$ cat src/rtl/store_buffer_pkg.sv
// rtl/store_buffer_pkg.sv - shared store buffer constants, types and match classification
package store_buffer_pkg;

  localparam int SB_DEPTH  = 4;
  localparam int SB_ADDR_W = 32;
  localparam int SB_DATA_W = 32;

  localparam logic [3:0] BE_NONE = 4'b0000;
  localparam logic [3:0] BE_BYTE = 4'b0001;
  localparam logic [3:0] BE_HALF = 4'b0011;
  localparam logic [3:0] BE_WORD = 4'b1111;

  typedef enum logic [1:0] {
    FWD_NONE  = 2'd0,
    FWD_HIT   = 2'd1,
    FWD_STALL = 2'd2
  } fwd_kind_e;

  // Only a full-word store at the exact byte offset can satisfy a load on its own.
  function automatic fwd_kind_e classify_match(
    input logic       hit,
    input logic [3:0] entry_be,
    input logic [1:0] entry_off,
    input logic [1:0] load_off
  );
    if (!hit)
      return FWD_NONE;
    else if (entry_be == BE_WORD && entry_off == load_off)
      return FWD_HIT;
    else
      return FWD_STALL;
  endfunction

endpackage

$ cat src/rtl/store_buffer_fwd_match.sv
// rtl/store_buffer_fwd_match.sv - youngest-match search of buffered stores for a load
module store_buffer_fwd_match
  import store_buffer_pkg::*;
#(
  parameter int DEPTH  = SB_DEPTH,
  parameter int ADDR_W = SB_ADDR_W,
  parameter int DATA_W = SB_DATA_W,
  parameter int PTR_W  = $clog2(DEPTH),
  parameter int CNT_W  = PTR_W + 1
) (
  input  logic [ADDR_W-1:0]   entry_addr [DEPTH],
  input  logic [DATA_W-1:0]   entry_data [DEPTH],
  input  logic [DATA_W/8-1:0] entry_be   [DEPTH],
  input  logic [PTR_W-1:0]    head,
  input  logic [CNT_W-1:0]    count,
  input  logic                load_request,
  input  logic [ADDR_W-1:0]   load_addr,
  output logic                forward_valid,
  output logic [DATA_W-1:0]   forward_data,
  output logic                forward_stall
);

  logic             hit;
  logic [PTR_W-1:0] hit_idx;
  logic [PTR_W-1:0] idx;
  fwd_kind_e        kind;

  // Walk oldest to youngest so the last match seen is the one nearest the tail.
  always_comb begin
    hit     = 1'b0;
    hit_idx = '0;
    idx     = '0;
    for (int i = 0; i < DEPTH; i++) begin
      idx = head + PTR_W'(i);
      if (CNT_W'(i) < count &&
          entry_addr[idx][ADDR_W-1:2] == load_addr[ADDR_W-1:2]) begin
        hit     = 1'b1;
        hit_idx = idx;
      end
    end
  end

  always_comb begin
    kind = classify_match(hit && load_request, entry_be[hit_idx],
                          entry_addr[hit_idx][1:0], load_addr[1:0]);
    forward_valid = (kind == FWD_HIT);
    forward_stall = (kind == FWD_STALL);
    forward_data  = (kind == FWD_NONE) ? '0 : entry_data[hit_idx];
  end

endmodule

$ cat src/rtl/store_buffer.sv
// rtl/store_buffer.sv - committed-store FIFO draining to data memory with load forwarding
module store_buffer
  import store_buffer_pkg::*;
#(
  parameter int DEPTH  = SB_DEPTH,
  parameter int ADDR_W = SB_ADDR_W,
  parameter int DATA_W = SB_DATA_W
) (
  input  logic                clk,
  input  logic                rst,
  input  logic                capture_store,
  input  logic [ADDR_W-1:0]   store_addr,
  input  logic [DATA_W-1:0]   store_data,
  input  logic [DATA_W/8-1:0] store_byte_en,
  input  logic                load_request,
  input  logic [ADDR_W-1:0]   load_addr,
  output logic                forward_valid,
  output logic [DATA_W-1:0]   forward_data,
  output logic                forward_stall,
  output logic                buffer_full,
  output logic                buffer_empty,
  output logic                misaligned_drop,
  output logic                mem_wr_en,
  output logic [ADDR_W-1:0]   mem_wr_addr,
  output logic [DATA_W-1:0]   mem_wr_data,
  output logic [DATA_W/8-1:0] mem_wr_byte_en,
  input  logic                mem_wr_ready
);

  localparam int PTR_W = $clog2(DEPTH);
  localparam int CNT_W = PTR_W + 1;

  logic [ADDR_W-1:0]   entry_addr [DEPTH];
  logic [DATA_W-1:0]   entry_data [DEPTH];
  logic [DATA_W/8-1:0] entry_be   [DEPTH];

  logic [PTR_W-1:0] head;
  logic [PTR_W-1:0] tail;
  logic [CNT_W-1:0] count;
  logic             push;
  logic             pop;

  assign buffer_full  = (count == CNT_W'(DEPTH));
  assign buffer_empty = (count == '0);

  // Full blocks the push even when the head pops in the same cycle.
  assign push = capture_store && !buffer_full && (store_byte_en != BE_NONE);

  // Loads own the memory port, so draining yields whenever one is issued.
  assign mem_wr_en      = !buffer_empty && !load_request;
  assign mem_wr_addr    = entry_addr[head];
  assign mem_wr_data    = entry_data[head];
  assign mem_wr_byte_en = entry_be[head];
  assign pop            = mem_wr_en && mem_wr_ready;

  always_ff @(posedge clk or posedge rst) begin
    if (rst) begin
      head            <= '0;
      tail            <= '0;
      count           <= '0;
      misaligned_drop <= 1'b0;
    end else begin
      if (push)
        tail <= tail + 1'b1;
      if (pop)
        head <= head + 1'b1;
      case ({push, pop})
        2'b10:   count <= count + 1'b1;
        2'b01:   count <= count - 1'b1;
        default: count <= count;
      endcase
      misaligned_drop <= capture_store && (store_byte_en == BE_NONE);
    end
  end

  // Entry payloads carry no reset; count alone decides which entries are live.
  always_ff @(posedge clk) begin
    if (push) begin
      entry_addr[tail] <= store_addr;
      entry_data[tail] <= store_data;
      entry_be[tail]   <= store_byte_en;
    end
  end

  store_buffer_fwd_match #(
    .DEPTH  (DEPTH),
    .ADDR_W (ADDR_W),
    .DATA_W (DATA_W),
    .PTR_W  (PTR_W),
    .CNT_W  (CNT_W)
  ) u_fwd_match (
    .entry_addr    (entry_addr),
    .entry_data    (entry_data),
    .entry_be      (entry_be),
    .head          (head),
    .count         (count),
    .load_request  (load_request),
    .load_addr     (load_addr),
    .forward_valid (forward_valid),
    .forward_data  (forward_data),
    .forward_stall (forward_stall)
  );

endmodule

$ cat config.mk
export PLATFORM = asap7
export DESIGN_NAME = store_buffer
export DESIGN_NICKNAME = d
export VERILOG_FILES = /design/src/rtl/store_buffer_pkg.sv /design/src/rtl/store_buffer_fwd_match.sv /design/src/rtl/store_buffer.sv
export SDC_FILE = /design/constraint.sdc
export NUM_CORES = 1
export LEC_CHECK = 0
export ABC_CLOCK_PERIOD_IN_PS = 1597
export BUFFER_PORTS_ARGS = -buffer_cell BUFx2_ASAP7_75t_R
export CAP_MARGIN = 40
export CORE_ASPECT_RATIO = 0.7
export CORE_MARGIN = 1.2
export CORE_UTILIZATION = 50
export CORNER = TC
export DETAILED_ROUTE_END_ITERATION = 16
export PLACE_DENSITY = 0.82
export SLEW_MARGIN = 10
export SYNTH_ARGS = -nofsm -noshare
export SYNTH_HDL_FRONTEND = slang
export SYNTH_SLANG_ARGS = --single-unit
$ cat constraint.sdc
# times in ps, capacitances in fF
create_clock -name clk -period 1597 [get_ports clk]
set_clock_uncertainty 20 [all_clocks]
set_input_delay 159.7 -clock clk [delete_from_list [all_inputs] [get_ports clk]]
set_output_delay 159.7 -clock clk [all_outputs]
set_load 0.5 [all_outputs]
* After elaboration in Yosys (flattened, before gate mapping)
Cells that the tools add are included.
** Storage, ports and cells
- ROM bits :: 0
- Register bits after elaboration :: 280
- Output and inout port bits :: 106
- Input bits :: 105
- Bits in latches :: 0
- RAM bits :: 0
- Memories kept :: 0
** Operators by class
- Muxes and demuxes :: 46
- Divide/modulo/power cells :: 0
- Add/subtract/negate cells :: 6
- Reductions and logical operators :: 20
- Shift-type cells :: 0
- Order comparisons :: 11
- Bitwise gates (word level) :: 6
- Eq/ne operators :: 11
- $mul :: 0
** Operators by type and width (number)
- $bmux W32 S2 :: 7
- $mux W32 :: 14
- $bwmux W128 :: 2
- $eq A30 B30 Y1 :: 4
- $demux W32 S2 :: 1
- $mux W4 :: 5
- $ge A3 B3 Y1 const B :: 6
- $not A2 Y3 :: 6
- $bmux W4 S2 :: 2
- $bwmux W16 :: 1
- $mux W2 :: 8
- $logic_and A1 B1 Y1 :: 12
- $demux W4 S2 :: 1
- $lt A1 B3 Y1 const A :: 2
- $lt A2 B3 Y1 const A :: 2
- $pmux W3 S2 :: 1
- $add A2 B1 Y2 const B :: 2
- $add A2 B2 Y2 const B :: 2
- $eq A2 B1 Y1 const B :: 2
- $eq A2 B2 Y1 const B :: 2
- $eq A4 B4 Y1 const B :: 1
- $logic_not A4 Y1 :: 1
- $mux W1 :: 4
- $reduce_bool A4 Y1 :: 1
- other kinds (9) :: 11

* Depth between registers and ports, before layout
Gate-level depths: netlist (run 1).
- Word-level depth :: 20
- Gate-level depth with buffers :: 18
- Gate-level depth less buffers :: 13

* Modules after synthesis
Synthesis (run 1) repeated with hierarchy kept, for this count alone.
** Second synthesis, totals
- Cells, all modules :: 2901
- Area, all modules :: 323.020 µm²
** Modules (own cells, without submodules)
- store_buffer :: cells an instance 1584, instances 1, area an instance 190.721 µm²
- store_buffer_fwd_match :: cells an instance 1317, instances 1, area an instance 132.299 µm²

* Least setup slack after synthesis (run 1)
OpenSTA, ideal clock, no wires.
- Path type :: in2out
- Start point :: input port load_addr[25]
- End point :: output port forward_valid
- Stages :: 16
- Buffers on the path :: 3
- Path slack :: 788.7 ps
- Arrival time :: 628.6 ps
- Cells stage by stage :: BUFx2 -> INVx1 -> NAND2x1 -> NOR2x1 -> OR4x1 -> OR5x1 -> OR5x1 -> OR3x1 -> BUFx3 -> OA211x2 -> BUFx2 -> OR2x2 -> AO221x1 -> NOR2x1 -> AO211x2 -> AND3x2
** On the way
- Word-level cells in the longest chain between the ends :: 15
- Elaborated cells on any way between the ends :: 30
- Classes of those cells :: eq/ne (7); mux (16); bitwise (1); reduce/logical (6)
** Ends and longest elaborated chain
- start, declared :: RTL line store_buffer.sv:16 : input logic [ADDR_W-1:0] load_addr,
- $eq A30 B30 Y1 :: RTL line store_buffer_fwd_match.sv:36 : entry_addr[idx][ADDR_W-1:2] == load_addr[ADDR_W-1:2]) begin
- $logic_and A1 B1 Y1 :: RTL line store_buffer_fwd_match.sv:35 : if (CNT_W'(i) < count &&
- $mux W2 (4 in series) :: RTL line store_buffer_fwd_match.sv:35
- $not A2 Y3 (implied by the code) :: RTL line store_buffer_fwd_match.sv:44, store_buffer_fwd_match.sv:45
- $bmux W4 S2 or $bmux W32 S2 (tied branches) :: RTL line store_buffer_fwd_match.sv:44, store_buffer_fwd_match.sv:45
- $mux W4 (implied by the code) or $mux W2 (tied branches) (2 in series) :: RTL line store_buffer_fwd_match.sv:44, store_buffer_fwd_match.sv:45
- $eq A4 B4 Y1 or $eq A2 B2 Y1 (tied branches) :: RTL line store_buffer_pkg.sv:28 : else if (entry_be == BE_WORD && entry_off == load_off)
- $logic_and A1 B1 Y1 :: RTL line store_buffer_pkg.sv:28
- $mux W2 :: RTL line store_buffer_pkg.sv:28
- $mux W2 * :: RTL line store_buffer_pkg.sv:26 : if (!hit)
- $eq A2 B1 Y1 * :: RTL line store_buffer_fwd_match.sv:46 : forward_valid = (kind == FWD_HIT);
- end, declared :: RTL line store_buffer.sv:17 : output logic forward_valid,
Every way passes the cells marked *; elsewhere a longest branch is shown, timed or not. The select of a mux whose other input is x is not followed.

* Worst setup path after layout (run 1)
- Start point :: register head[1]
- End point :: output port forward_data[25]
** On the way
- Word-level cells in the longest chain between the ends :: 20
- Elaborated cells on any way between the ends :: 53
- Classes of those cells :: add/sub (3); eq/ne (6); mux (32); bitwise (5); reduce/logical (7)
** Ends and longest elaborated chain
- start, declared :: RTL line store_buffer.sv:37 : logic [PTR_W-1:0] head;
- start signal, assigned :: RTL line store_buffer.sv:66 : head <= head + 1'b1;
- $add A2 B1 Y2 or $not A2 Y3 (tied branches) :: RTL line store_buffer_fwd_match.sv:34, store_buffer_fwd_match.sv:36
- $not A2 Y3 (implied by the code) or $bmux W32 S2 (tied branches) :: RTL line store_buffer_fwd_match.sv:36
- $bmux W32 S2 or $mux W32 (tied branches) :: RTL line store_buffer_fwd_match.sv:36
- $mux W32 (implied by the code) :: RTL line store_buffer_fwd_match.sv:36
- $mux W32 (implied by the code) or $eq A30 B30 Y1 (tied branches) :: RTL line store_buffer_fwd_match.sv:36
- $eq A30 B30 Y1 or $logic_and A1 B1 Y1 (tied branches) :: RTL line store_buffer_fwd_match.sv:36, store_buffer_fwd_match.sv:35
- $logic_and A1 B1 Y1 or $mux W2 (tied branches) :: RTL line store_buffer_fwd_match.sv:35
- $mux W2 (3 in series) :: RTL line store_buffer_fwd_match.sv:35
- $not A2 Y3 (implied by the code) :: RTL line store_buffer_fwd_match.sv:44, store_buffer_fwd_match.sv:45, store_buffer_fwd_match.sv:48
- $bmux W4 S2 or $bmux W32 S2 (tied branches) :: RTL line store_buffer_fwd_match.sv:44, store_buffer_fwd_match.sv:45
- $mux W4 (implied by the code) or $mux W2 (tied branches) (2 in series) :: RTL line store_buffer_fwd_match.sv:44, store_buffer_fwd_match.sv:45
- $eq A4 B4 Y1 or $eq A2 B2 Y1 (tied branches) :: RTL line store_buffer_pkg.sv:28
- $logic_and A1 B1 Y1 :: RTL line store_buffer_pkg.sv:28
- $mux W2 :: RTL line store_buffer_pkg.sv:28
- $mux W2 :: RTL line store_buffer_pkg.sv:26
- $logic_not A2 Y1 :: RTL line store_buffer_fwd_match.sv:48 : forward_data = (kind == FWD_NONE) ? '0 : entry_data[hit_idx];
- $mux W32 * :: RTL line store_buffer_fwd_match.sv:48
- end, declared :: RTL line store_buffer.sv:18 : output logic [DATA_W-1:0] forward_data,
Marks and branches as above.

==> results of run 1 <==
==> cell type report <==
cell class	instances	share of cell area [%]
Tie cell	8	0.108
Multi-Input combinational cell	2001	62.2
Sequential cell	280	25.5
Tap cell	191	1.72
Inverter	161	2.21
Clock buffer	22	2.08
Clock inverter	8	0.243
Timing Repair Buffer	234	5.92
==> registers in the layout (all words and copies together) (netlist names) <==
name	flops
entry_addr	128
entry_be	16
entry_data	128
count	3
head	2
misaligned_drop	1
tail	2
==> synth_stat cells, drive strengths merged (46+ instances only) <==
cell type / count / area, um2
DFFHQN: 272 / 79.3
XNOR2: 79 / 12.7
OAI21: 66 / 7.70
OA21: 68 / 6.94
INV: 161 / 7.07
OR4: 46 / 4.69
NOR2: 361 / 31.6
OR2: 87 / 7.61
OA211: 164 / 19.1
BUF: 197 / 15.6
AND2: 188 / 16.4
NAND2: 186 / 16.3
AO21: 452 / 39.6
==> how the worst max path moves through the flow <==
stage	end	slack (ps)	cells past startpoint
2_1_floorplan	forward_valid	789	16
3_3_place_gp	forward_data[28]	539	14
3_5_place_dp	forward_data[28]	530	14
4_1_cts	forward_data[25]	431	15
5_1_grt	forward_data[25]	375	15
6_report	forward_data[25]	351	14
==> critical path, stage by stage (launching register included) <==
cell and delay (ps):
DFFASRHQNx1 140, BUFx6f 60, NOR2x1 60, OA211x2 58
AO21x1 25, OR4x1 41, OR5x1 51, OR4x1 52
OA31x2 37, OA21x2 27, OA21x2 61, BUFx3 67
OA211x2 65, OA21x2 25, BUFx2 19
==> routing by layer <==
metal	track usage, %	up-vias	routed length (um)
M1	-	9269	-
M2	29.2	13300	2760
M3	24.5	2254	3680
M4	7.33	368	1540
M5	2.78	56	327
M6	0.165	0	55
M7	0	-	0
==> metrics by stage <==
| stage | total power, uW | util [%] | area [um2] | setup slack (ps) |
|---|---|---|---|---|
| 6_report | 2000 | 53.4 | 323 | 351 |
| 5_1_grt | 2050 | 53.4 | 323 | 375 |
| 4_1_cts | 1960 | 53.2 | 322 | 431 |
| 3_5_place_dp | 1790 | 51.9 | 315 | 530 |
| 3_3_place_gp | 1770 | 51.8 | 314 | 539 |
| 2_1_floorplan | 1600 | - | 307 | 789 |
==> where the power goes <==
| group | total (uW) | switching [uW] | internal [uW] |
|---|---|---|---|
| clock | 172 | 78.7 | 93.5 |
| combinational | 1300 | 664 | 635 |
| sequential | 526 | 119 | 406 |
| total | 2000 | 862 | 1140 |
==> kinds of logic after synthesis <==
| family | count (synthesis) |
|---|---|
| compound gates | 907 |
| flops | 280 |
| xor+xnor | 80 |
| buf+inv | 358 |
| other cells | 1 |
| simple gates | 1014 |
==> reports/results.txt, run 1 <==
TritonCTS Sinks -> 280
share of layout cells above drive strength 1 -> 32.1%
vias in the first global route -> 22,100
largest net degree at the start of global routing -> 153
first-pass GRT wire length -> 12.3 mm
CP arrival -> 1066 ps
Post-Synthesis Cells -> 2,640
fraction of the mapped netlist area in compound gates -> 31.2%
Worst-Margin Slew -> 450 ps
critical setup path kind -> reg2out
r2r worst-path depth -> 7
total leakage power -> 0.260 uW
startpoint types -> register
ys flop type -> DFFHQNx1
RSZ-0062 raised after global routing -> no
worst min path class -> reg2reg
GRT Residual Overflow -> 0
hold depth -> 2
Simple-Gate Fraction of Synth Area -> 30.3%
H-tree levels -> 1
reg2reg start -> count[2]$_DFFE_PP0P_
most frequent cells in the layout -> AO21x1, NOR2x1, DFFHQNx1
yosys warns -> 1
largest family of logic cells by synthesized area -> compound AO/OA/AOI/OAI gates
crit path max fanout -> 125
root buf cell -> BUFx8
hold_ws -> 52.0 ps
Syn Std Cell Area -> 306 um2
Pwr per Cell Area -> 6180 nW/um2
hold path startpoint -> entry_data[51]$_DFFE_PP_
Req. time, crit path -> 1417 ps
period utilization -> 78.0%
post-DP HPWL -> 6.25 mm
Initial Util -> 50.5%
Sum Neg Setup Slack -> 0 ps
I/O pin total -> 211
Worst setup EP type -> output port
die area -> 739 um2
FFs w/ async S/R, synth -> 2.86%
Skew-Pair Late Insertion Delay -> 89 ps
Rel. slew slack -> -40.5%
Max Slew Vio Count -> 82
ANT nets after route -> 0
number of vias after detailed routing -> 25,300
adder and majority gate portion of the synthesized area -> 0%
Tmin final -> 1246 ps
Clock Path Buffers -> 3
Post-CTS Setup Bufs -> 0
die extent in y -> 23.1 um
Area Overhead vs Synth -> 5.58%
max_cap viols -> 0
crit path from -> head[1]$_DFFE_PP0P_
failing checks -> slew limit
Seq/Total Area, Yosys -> 26.9%
Pre-Repair DR Iteration Count -> 5
R2R Path End -> entry_addr[47]$_DFFE_PP_
antenna cells -> 0
FMAX -> 803 MHz
final hold viol count -> 0
# rows -> 76
Synth cell types -> 45
fin cells -> 2,905
Mapped Avg Cell Area -> 0.116 um2
Worst Hold End -> entry_data[51]$_DFFE_PP_
Post-route DRC -> 0
Sequential Area -> 82.3 um2
clock-pin slew on the worst setup and hold paths -> 20 ps
nets -> 2,808
worst vdd ir -> 1.91 mV
outcome -> finished, violations left
TritonCTS Buffers -> 17
CTS resizes -> 0
Core Footprint -> 606 um2
XOR/XNOR share of the synthesized area -> 4.19%
1st-iter DRT viols -> 660
routability congestion estimate -> 0.744
commonest non-fill, non-tap cell in the layout -> AO21x1
DRT Wirelength -> 8.36 mm
Routed WL per cell -> 2.88 um
CTS tree -> done
Multi-input gate area -> 201 um2
total track usage -> 13.0%
Die X -> 32.0 um
vias per cell -> 8.70
reg2reg setup slack -> 1157 ps
# hold bufs at CTS -> 0
Final setup viols -> 0
placed insts -> 2,872
register bit total from synthesis -> 280
fill count -> 2,954
Port Buf Inserts -> 210
Power figures use the tool's default switching activity.
==> run 2: changes to the inputs <==
- ABC_CLOCK_PERIOD_IN_PS: 1597 -> 1155
- clock period: 1597 -> 1155 ps (I/O delays scaled with it)
==> reports/results.txt, run 2 (synthesis results as in run 1) <==
die area -> 739 um2
Worst setup EP type -> output port
total leakage power -> 0.265 uW
Initial Util -> 50.5%
Post-CTS Setup Bufs -> 0
CP arrival -> 1038 ps
critical setup path kind -> reg2out
Routed WL per cell -> 2.88 um
placed insts -> 2,878
Max Slew Vio Count -> 0
Tmin final -> 1173 ps
Largest regs -> entry_addr: 128 flops, entry_data: 128 flops, entry_be: 16 flops
period utilization -> 102%
routability congestion estimate -> 0.722
total track usage -> 12.9%
share of layout cells above drive strength 1 -> 32.2%
CP max stage cell -> DFFASRHQNx1
# hold bufs at CTS -> 0
TritonCTS Buffers -> 17
crit path max fanout -> 106
post-route setup slack -> -18.2 ps
Combinational Power Share -> 65.1%
crit path from -> head[0]$_DFFE_PP0P_
fin cells -> 2,911
clock power share -> 8.8%
Core Footprint -> 606 um2
Pre-Repair DR Iteration Count -> 4
failing checks -> setup timing
FMAX -> 852 MHz
CTS tree -> done
Req. time, crit path -> 1020 ps
1st-iter DRT viols -> 826
worst min path class -> in2async
first-pass GRT wire length -> 12.3 mm
Final Total Pwr -> 2780 uW
dpl ws -> 167 ps
number of vias after detailed routing -> 25,200
outcome -> finished, violations left
Port Buf Inserts -> 210
largest net degree at the start of global routing -> 148
Clock Path Buffers -> 3
nets -> 2,814
RSZ-0062 raised after global routing -> no
# rows -> 76
DRT Wirelength -> 8.38 mm
commonest non-fill, non-tap cell in the layout -> AO21x1
CP cell instances -> BUFx10, BUFx24, AND2x2, AO21x1, AO22x1, OR5x1, OR4x1, OR4x1, OA31x2, OA21x2, OAI21x1, BUFx10, NAND2x1, OA211x2, OA21x2, BUFx2
reg2reg start -> count[2]$_DFFE_PP0P_
GRT Residual Overflow -> 0
sw power -> 1190 uW
max_cap viols -> 0
sw frac -> 43.0%
Die X -> 32.0 um
H-tree levels -> 1
Area Overhead vs Synth -> 6.42%
Power Internal -> 1580 uW
die extent in y -> 23.1 um
root buf cell -> BUFx8
I/O pin total -> 211
worst vdd ir -> 3.25 mV
startpoint types -> register
largest stage delay on the critical path -> 122 ps
vias per cell -> 8.66
TritonCTS Sinks -> 280
antenna cells -> 0
final hold viol count -> 0
ANT nets after route -> 0
most frequent cells in the layout -> AO21x1, NOR2x1, DFFHQNx1
Post-route DRC -> 0
Seq pwr share -> 26.1%
Final setup viols -> 22
Skew-Pair Late Insertion Delay -> 92 ps
vias in the first global route -> 22,200
Rel. slew slack -> 1.26%
post-DP HPWL -> 6.32 mm
Worst-Margin Slew -> 316 ps
CTS resizes -> 0
Pwr per Cell Area -> 8520 nW/um2
clock-pin slew on the worst setup and hold paths -> 20 ps
## run 2: stage by stage
step | area, um2 | setup TNS [ps] | hold slack [ps] | util, %
floorplan | 307 | 0 | 49.8 | -
global placement | 315 | 0 | 51.9 | 51.9
detailed placement | 317 | 0 | 51.7 | 52.3
CTS | 325 | 0 | 17.7 | 53.6
global route | 326 | 0 | 20.2 | 53.8
finish | 326 | -223 | 20.2 | 53.8
## run 2: path summary, 6_finish.rpt
| path | endpoint | slack (ps) | depth (start not counted) |
|---|---|---|---|
| min reg2reg | entry_addr[0]$_DFFE_PP_ | 52 | 2 |
| min in group clk | entry_data[70]$_DFFE_PP_ | 28 | 2 |
| min | count[2]$_DFFE_PP0P_ | 20 | 2 |
| max | forward_data[26] | -18 | 16 |
| max in group asynchronous | count[1]$_DFFE_PP0P_ | 1066 | 2 |
| max reg2reg | entry_data[1]$_DFFE_PP_ | 735 | 7 |
## run 2: layout make-up
type / count / area [um2]
well taps: 191 / 5.57
flip-flops and latches: 280 / 82.3
inverters: 161 / 7.16
tie cells: 8 / 0.350
clock inverters: 4 / 0.802
clock buffers: 26 / 7.20
repair buffers: 240 / 21.3
fillers: 2945 / 280
multi-input cells: 2001 / 201
## run 2: power groups by stage
stage,logic (uW),clock network (uW),registers [uW]
2_1_floorplan,1500,0,708
3_3_place_gp,1720,0,731
3_5_place_dp,1760,0,733
4_1_cts,1760,245,724
5_1_grt,1860,253,734
6_report,1810,244,725
## run 2: worst max-delay path: cells and delay by family, from the launching register on
kind,cells,cell delay [ps]
AO/OA/AOI/OAI,7,304
buffers and inverters,4,192
flip-flops,1,122
AND/OR/NAND/NOR,5,205
## run 2: routing by layer
metal	vias to the layer above	track usage [%]	part of all wire, %	routed length, um
M1	9280	-	-	-
M2	13300	28.9	34	2830
M3	2191	23.8	43	3630
M4	353	6.80	17	1470
M5	34	3.40	4.4	371
M6	0	1.07	1.0	88
M7	-	0	0	0
==> run 3: changes to the inputs <==
- ABC_CLOCK_PERIOD_IN_PS: 1155 -> 1120
- CAP_MARGIN: 40 -> 10
- CTS_CLUSTER_SIZE: unset -> 25
- clock period: 1155 -> 1120 ps (I/O delays scaled with it)
==> reports/results.txt, run 3 (synthesis results as in run 1) <==
reg2reg start -> count[2]$_DFFE_PP0P_
worst vdd ir -> 3.44 mV
I/O pin total -> 211
Post-CTS Setup Bufs -> 0
fin area -> 323 um2
GR Layer Usage M4 -> 7.52%
die extent in y -> 23.1 um
Skew-Pair Late Insertion Delay -> 90 ps
nets -> 2,810
Die X -> 32.0 um
routability congestion estimate -> 0.733
startpoint types -> register
Largest regs -> entry_addr: 128 flops, entry_data: 128 flops, entry_be: 16 flops
Tmin final -> 1098 ps
Sum Neg Setup Slack -> 0 ps
Rel. slew slack -> 20.4%
FMAX -> 911 MHz
crit path max fanout -> 61
Max Slew Vio Count -> 0
# hold bufs at CTS -> 0
Core Footprint -> 606 um2
TritonCTS Sinks -> 280
outcome -> finished, final reports clean
Worst setup EP type -> output port
most frequent cells in the layout -> AO21x1, NOR2x1, DFFHQNx1
TritonCTS Buffers -> 16
sw power -> 1220 uW
final hold viol count -> 0
grt M2 use -> 29.1%
clock-pin slew on the worst setup and hold paths -> 18 ps
Power Internal -> 1600 uW
Pre-Repair DR Iteration Count -> 4
M3 GRT Util -> 24.0%
number of vias after detailed routing -> 25,300
worst min path class -> in2async
Combinational Power Share -> 65.7%
vias in the first global route -> 22,000
ANT nets after route -> 0
GRT Residual Overflow -> 0
critical setup path kind -> reg2out
reg2reg setup slack -> 698 ps
Initial Util -> 50.5%
commonest non-fill, non-tap cell in the layout -> AO21x1
Pwr per Cell Area -> 8740 nW/um2
Seq pwr share -> 26.5%
r2r worst-path depth -> 7
root buf cell -> BUFx8
Worst-Margin Slew -> 255 ps
# rows -> 76
vias per cell -> 8.69
total track usage -> 13.0%
Routed WL per cell -> 2.89 um
H-tree levels -> 1
CTS resizes -> 0
1st-iter DRT viols -> 879
fill count -> 2,974
R2R Path End -> entry_addr[121]$_DFFE_PP_
Final setup viols -> 0
max_cap viols -> 0
dpl cell area -> 314 um2
GRT Max-Usage Layer -> M2
antenna cells -> 0
hold_ws -> 19.7 ps
CP arrival -> 966 ps
sw frac -> 43.2%
DRT Wirelength -> 8.40 mm
Req. time, crit path -> 988 ps
total leakage power -> 0.259 uW
Clock Path Buffers -> 3
Post-route DRC -> 0
largest net degree at the start of global routing -> 137
die area -> 739 um2
RSZ-0062 raised after global routing -> no
share of layout cells above drive strength 1 -> 32.1%
clock power share -> 7.8%
first-pass GRT wire length -> 12.3 mm
period utilization -> 98.0%
Area Overhead vs Synth -> 5.43%
post-DP HPWL -> 6.27 mm
Port Buf Inserts -> 210
CTS tree -> done
run 3: cell types whose count changed in the layout (fill, tap and decap cells not counted):
cell,change
BUFx8,+2
BUFx16f,-6
INVx8,-1
BUFx24,-2
BUFx6f,-1
BUFx4f,-3
INVx13,-1
BUFx2,+5
INVx6,-1
CKINVDCx5p33,-1
BUFx3,+4
run 3: layout make-up:
type / instances / area [um2] / share of cell area [%]
clock buffers: 28 / 6.46 / 2.00
inverters: 161 / 7.16 / 2.22
multi-input cells: 2001 / 201 / 62.3
flip-flops and latches: 280 / 82.3 / 25.5
well taps: 191 / 5.57 / 1.72
tie cells: 8 / 0.350 / 0.108
repair buffers: 237 / 19.8 / 6.12
run 3: through the flow:
stage / instances / total power, uW / utilization [%] / worst slack (ps)
2_1_floorplan: 2647 / 2280 / - / 407
3_3_place_gp: 2871 / 2530 / 51.8 / 204
4_1_cts: 2900 / 2770 / 52.9 / 95.6
3_5_place_dp: 2872 / 2550 / 51.9 / 193
6_report: 2906 / 2820 / 53.3 / 22.5
5_1_grt: 2906 / 2900 / 53.3 / 17.2
run 3: critical path, cell delays in order, from the launching register on:
cell and delay, ps:
DFFASRHQNx1 89, INVx6 52, BUFx24 50, AO21x1 65
AO22x1 45, OR5x1 48, OR4x1 38, OR4x1 49
OR3x1 60, OA211x2 70, AO21x1 97, OA211x2 87
OA21x2 27, BUFx2 18
run 3: power by group through the flow:
stage,clock network (uW),registers [uW],logic [uW]
detailed placement,0,755,1800
global route,231,757,1910
floorplan,0,731,1550
global placement,0,754,1770
finish,221,747,1850
CTS,222,746,1800
run 3: worst max-delay path by stage:
stage | slack [ps] | to | from | cells past startpoint
3_3_place_gp | 204 | forward_data[20] | head[0]$_DFFE_PP0P_ | 13
6_report | 22 | forward_data[27] | head[0]$_DFFE_PP0P_ | 13
2_1_floorplan | 407 | forward_valid | load_addr[25] | 16
5_1_grt | 17 | forward_data[28] | head[0]$_DFFE_PP0P_ | 13
4_1_cts | 96 | forward_data[28] | head[0]$_DFFE_PP0P_ | 13
3_5_place_dp | 193 | forward_data[28] | head[0]$_DFFE_PP0P_ | 13
run 3: routing by layer:
layer | part of all wire [%] | wire length (um) | vias to the layer above
M5 | 3.9 | 325 | 70
M3 | 44 | 3680 | 2246
M7 | 0 | 0 | -
M6 | 0.93 | 78 | 0
M4 | 18 | 1490 | 403
M1 | - | - | 9271
M2 | 34 | 2830 | 13300
